`config.mk`:
```
export PLATFORM = ihp-sg13g2
export DESIGN_NAME = floatmul_pipe
export DESIGN_NICKNAME = d
export VERILOG_FILES = /design/src/rtl/floatmul_pipe.sv
export SDC_FILE = /design/constraint.sdc
export NUM_CORES = 2
export LEC_CHECK = 0
export ABC_AREA = 1
export BUFFER_PORTS_ARGS = -buffer_cell sg13g2_buf_1
export CORE_UTILIZATION = 40
export DETAILED_ROUTE_END_ITERATION = 7
export MAX_ROUTING_LAYER = Metal4
export SLEW_MARGIN = 15
export SYNTH_ARGS = -nofsm -noshare
export SYNTH_HDL_FRONTEND = slang
export SYNTH_SLANG_ARGS = --single-unit
```
`constraint.sdc`:
```
create_clock -name clk -period 7.3 [get_ports clk]
set_clock_uncertainty 0.15 [all_clocks]
set_input_delay 0 -clock clk [delete_from_list [all_inputs] [get_ports clk]]
set_output_delay 0 -clock clk [all_outputs]
set_load 0.1 [all_outputs]
```
`src/rtl/floatmul_pipe.sv`:
```
// floatmul_pipe: pipelined IEEE-754-style multiplier joining two valid/ready operand streams
module floatmul_pipe #(
  parameter int EXP_W  = 8,
  parameter int FRAC_W = 23,
  parameter int STAGES = 3
) (
  input  logic                    clk,
  input  logic                    rst_n,
  output logic                    busy,
  input  logic                    a_valid,
  input  logic [EXP_W+FRAC_W:0]   a_payload,
  output logic                    a_ready,
  input  logic                    b_valid,
  input  logic [EXP_W+FRAC_W:0]   b_payload,
  output logic                    b_ready,
  output logic                    o_valid,
  output logic [EXP_W+FRAC_W:0]   o_payload,
  output logic [3:0]              o_flags,
  input  logic                    o_ready
);
  localparam int W  = 1 + EXP_W + FRAC_W;
  localparam int PW = 2 * FRAC_W + 2;
  localparam int EW = EXP_W + 2;
  localparam logic [EW-1:0] BIAS_E = {3'b000, {EXP_W-1{1'b1}}};
  localparam logic [EW-1:0] MAX_E  = {2'b00, {EXP_W{1'b1}}};
  localparam logic [W-1:0]  QNAN   = {1'b0, {EXP_W{1'b1}}, 1'b1, {FRAC_W-1{1'b0}}};
  logic                sa, sb, sign;
  logic [EXP_W-1:0]    ea, eb;
  logic [FRAC_W-1:0]   fa, fb;
  logic                a_zero, b_zero, a_inf, b_inf, a_nan, b_nan;
  logic [PW-1:0]       prod;
  logic [PW-2:0]       pn;
  logic                hi, g, st, rb, cy, ovf, uf;
  logic [FRAC_W-1:0]   fr, fr_out;
  logic [EW-1:0]       e;
  logic [W-1:0]        inf_v, zero_v;
  logic [W+3:0]        norm, res;
  logic [STAGES-1:0]   v, rdy;
  logic [W+3:0]        d [STAGES];
  logic                r, fire;
  assign {sa, ea, fa} = a_payload;
  assign {sb, eb, fb} = b_payload;
  assign sign   = sa ^ sb;
  assign a_zero = ~|ea;
  assign b_zero = ~|eb;
  assign a_inf  = &ea & ~|fa;
  assign b_inf  = &eb & ~|fb;
  assign a_nan  = &ea & |fa;
  assign b_nan  = &eb & |fb;
  assign inf_v  = {sign, {EXP_W{1'b1}}, {FRAC_W{1'b0}}};
  assign zero_v = {sign, {W-1{1'b0}}};
  // pn drops the hidden bit after normalising so the product sits in [1,2)
  assign prod   = {{FRAC_W+1{1'b0}}, 1'b1, fa} * {{FRAC_W+1{1'b0}}, 1'b1, fb};
  assign hi     = prod[PW-1];
  assign pn     = hi ? prod[PW-2:0] : {prod[PW-3:0], 1'b0};
  assign fr     = pn[2*FRAC_W -: FRAC_W];
  assign g      = pn[FRAC_W];
  assign st     = |pn[FRAC_W-1:0];
  assign rb     = g & (st | fr[0]);
  assign cy     = rb & &fr;
  assign fr_out = fr + {{FRAC_W-1{1'b0}}, rb};
  assign e      = {2'b00, ea} + {2'b00, eb} - BIAS_E + {{EW-1{1'b0}}, hi} + {{EW-1{1'b0}}, cy};
  assign ovf    = ~e[EW-1] & (e >= MAX_E);
  assign uf     = e[EW-1] | ~|e;
  assign norm   = ovf ? {inf_v, 4'b0101} :
                  uf  ? {zero_v, 4'b0011} :
                        {sign, e[EXP_W-1:0], fr_out, 3'b000, g | st};
  assign res    = (a_nan | b_nan)                     ? {QNAN, 4'b0000} :
                  ((a_inf & b_zero) | (b_inf & a_zero)) ? {QNAN, 4'b1000} :
                  (a_inf | b_inf)                     ? {inf_v, 4'b0000} :
                  (a_zero | b_zero)                   ? {zero_v, 4'b0000} : norm;
  always_comb begin
    r   = o_ready;
    rdy = '0;
    for (int k = STAGES - 1; k >= 0; k--) begin
      r      = ~v[k] | r;
      rdy[k] = r;
    end
  end
  assign fire      = a_valid & b_valid & rdy[0];
  assign a_ready   = b_valid & rdy[0];
  assign b_ready   = a_valid & rdy[0];
  assign busy      = |v;
  assign o_valid   = v[STAGES-1];
  assign o_payload = d[STAGES-1][W+3:4];
  assign o_flags   = d[STAGES-1][3:0];
  always_ff @(posedge clk or negedge rst_n)
    if (!rst_n) begin
      v <= '0;
      for (int k = 0; k < STAGES; k++) d[k] <= '0;
    end else begin
      if (rdy[0]) v[0] <= fire;
      if (fire) d[0] <= res;
      for (int k = 1; k < STAGES; k++) begin
        if (rdy[k]) v[k] <= v[k-1];
        if (rdy[k] & v[k-1]) d[k] <= d[k-1];
      end
    end
endmodule

```
==> impl_metrics.py <==
metrics = {
    "clocking": {
        "cts_tree": "built",
        "numCtsBuffers": 17,
        "clkSlewWorstSetupHoldPaths_ns": 0.02,
        "clock_path_buffers": 2,
        "clkLatencyLatePin_ns": 0.21,
        "htreeDepth": 4,
        "cts_root_buf": "buf_16",
        "clkSinkCount": 111,
    },
    "logic_synthesis": {
        "synth_top_flop_cell": "dfrbpq_1",
        "yosysSeqAreaShare_pct": 10.5,
        "avgSynthCellArea_um2": 10.6,
        "syn_nets": 4933,
        "ys_top_cells_by_area": "nand2_1 15%, xor2_1 14%, xnor2_1 13%, dfrbpq_1 11%, inv_1 6.3%",
        "yosysTopAreaCell": "nand2_1",
        "ys_seq_elements": 111,
        "netlist_area_um2": 51700,
        "yosys.cell_types.count": 34,
        "yosysTopAreaCellShare_pct": 14.8,
        "yosysWarnings": 1,
        "syn-instance-count": 4864,
    },
    "layout": {
        "area_delta_synth_final_pct": -1.14,
        "num-nets-final": 5046,
        "regArea_um2": 5440,
        "fin_area_um2": 51100,
        "diodes": 0,
        "multi_input_area_um2": 39000,
        "drive_above_1_share_pct": 4.98,
        "fillerInstances": 8607,
        "final_common_cell": "nand2_1",
        "mostFrequentLayoutCells": "1,053 x nand2_1, 603 x inv_1, 483 x xor2_1, 474 x xnor2_1, 404 x nor2_1",
    },
    "floorplan": {
        "die_h_um": 395,
        "n_tap_cell": 0,
        "die_width_um": 395,
        "pin_count": 109,
        "coreArea_um2": 128000,
        "num_rows": 94,
        "die_area_um2": 156000,
        "start_util_pct": 40.6,
    },
    "critical_path": {
        "critical_path_class": "input pin to register",
        "crit_path_end_kind": "register",
        "cpPeakStageDelay_ns": 0.26,
        "arrival_ns": 6.51,
        "crit_path_start_kind": "input pin",
        "crit_slowest_cell": "xor2_1",
        "crit_path_max_fanout": 8,
        "required_ns": 7.25,
        "cp_common_cell": "nand2_2",
    },
    "routing": {
        "drt_wl_total_um": 99800,
        "vias_per_cell": 5.48,
        "first_pass_iters": 5,
        "ant_nets": 0,
        "drtIter0Drc": 1076,
        "vias": 27200,
        "wl_per_cell_um": 20.1,
        "drc_errors": 0,
    },
    "sta": {
        "hold_viol": 0,
        "slew_headroom_pct": 68.2,
        "fin_crit_sh_pct": 89.8,
        "min_period_ns": 6.56,
        "fmax_mhz": 153,
        "postLayoutSetupSlackWorst_ns": 0.743,
        "tightest_slew_ns": 0.798,
        "fin_hold_ws_ns": 0.0422,
        "drv_fanout": 1,
        "slew_viol_final": 0,
        "finalSetupViolCount": 0,
    },
    "placed_design": {
        "place_area_um2": 50100,
        "place_congestion": 0.571,
        "hpwl_um": 88500,
        "dp_slack_ns": 0.278,
        "port-buffer-count": 108,
    },
    "grt": {
        "grtUsageTotal_pct": 11.2,
        "antenna_found_initial": 0,
        "grt_pass1_vias": 26900,
        "grt_max_degree": 17,
        "overflow": 0,
        "grt_pass1_wl_um": 157000,
    },
    "run_status": {
        "status": "finished with violations",
        "violations": "fanout limit",
    },
    "min_path": {
        "hold_path_class": "input pin to register",
    },
    "flow_run": {
        "max_cap_viol_count": 0,
    },
}
[logic make-up (layout without fill, tap and decap cells)]
family / count (synthesis) / after routing / synth area share, %
compound gates: 646 / 646 / 12.2
xor+xnor: 957 / 957 / 26.8
simple gates: 2278 / 2278 / 35.7
buf+inv: 853 / 965 / 14.1
flops: 111 / 111 / 10.5
mux: 19 / 19 / 0.666
[worst max-delay path: cells and delay by family]
kind | cells | cell delay [ns]
AND/OR/NAND/NOR | 41 | 3.23
XOR/XNOR | 14 | 2.32
buffers and inverters | 5 | 0.81
AO/OA/AOI/OAI | 2 | 0.13
[sequential cells by signal (all words and copies together), names as in the netlist]
signal	cells
d	72
v	3
o_payload	32
o_flags	4
[metrics by stage]
stage	TNS, ns	util [%]	instances
after floorplan	0	-	4864
after global placement	0	39.3	4939
after detailed placement	0	39.3	4939
after CTS	0	39.9	4962
after global routing	-0.00269	40.1	4976
final	0	40.1	4976
[final cells by class]
cell class              count  area share (%)
clock buffers              17            1.51
clock inverters             1          0.0106
inverters                 611            6.53
multi-input cells        3900            76.3
flip-flops and latches    111            10.6
repair buffers            336            5.03
[final timing paths]
| check | start | endpoint | slack (ns) | cells past startpoint |
|---|---|---|---|---|
| max | a_payload[2] | d[91] | 0.74 | 62 |
| min | b_valid | d[106] | 0.04 | 4 |
| max reg2reg | v[2] | d[91] | 5.55 | 9 |
| max in group asynchronous | rst_n | o_payload[24] | 6.01 | 5 |
| min reg2reg | o_payload[21] | o_payload[21] | 0.14 | 2 |
| min in group asynchronous | rst_n | d[71] | 0.30 | 2 |
[repair_timing]
item | CTS | global route
setup buffers | 0 | 14
endpoints found under the hold margin | 8 | 0
hold buffers | 5 | 0
setup endpoints to repair | 0 | 31
gates resized for setup | 0 | 34
[Yosys cell counts (17+ instances only)]
cell / n
mux2_1: 19
xnor2_1: 474
nor3_1: 17
a21oi_1: 326
nor2b_1: 118
buf_2: 42
buf_4: 33
nand2_2: 146
and2_1: 111
a22oi_1: 48
a21o_1: 91
nand2b_1: 131
buf_1: 96
buf_8: 38
nand2_1: 1054
o21ai_1: 175
inv_1: 602
nor2_1: 404
dfrbpq_1: 111
nand3_1: 218
xor2_1: 483
buf_16: 33
nor2_2: 19
[metal layers]
layer,track usage (%),routed length (um),vias up
Metal5,-,0,-
Metal3,15.1,49400,389
Metal1,-,-,15200
Metal4,0.151,2290,0
Metal2,17.4,48100,11700
Power is not shown: default switching activity piles up to over one toggle a cycle in this logic, so the estimate is an artifact.
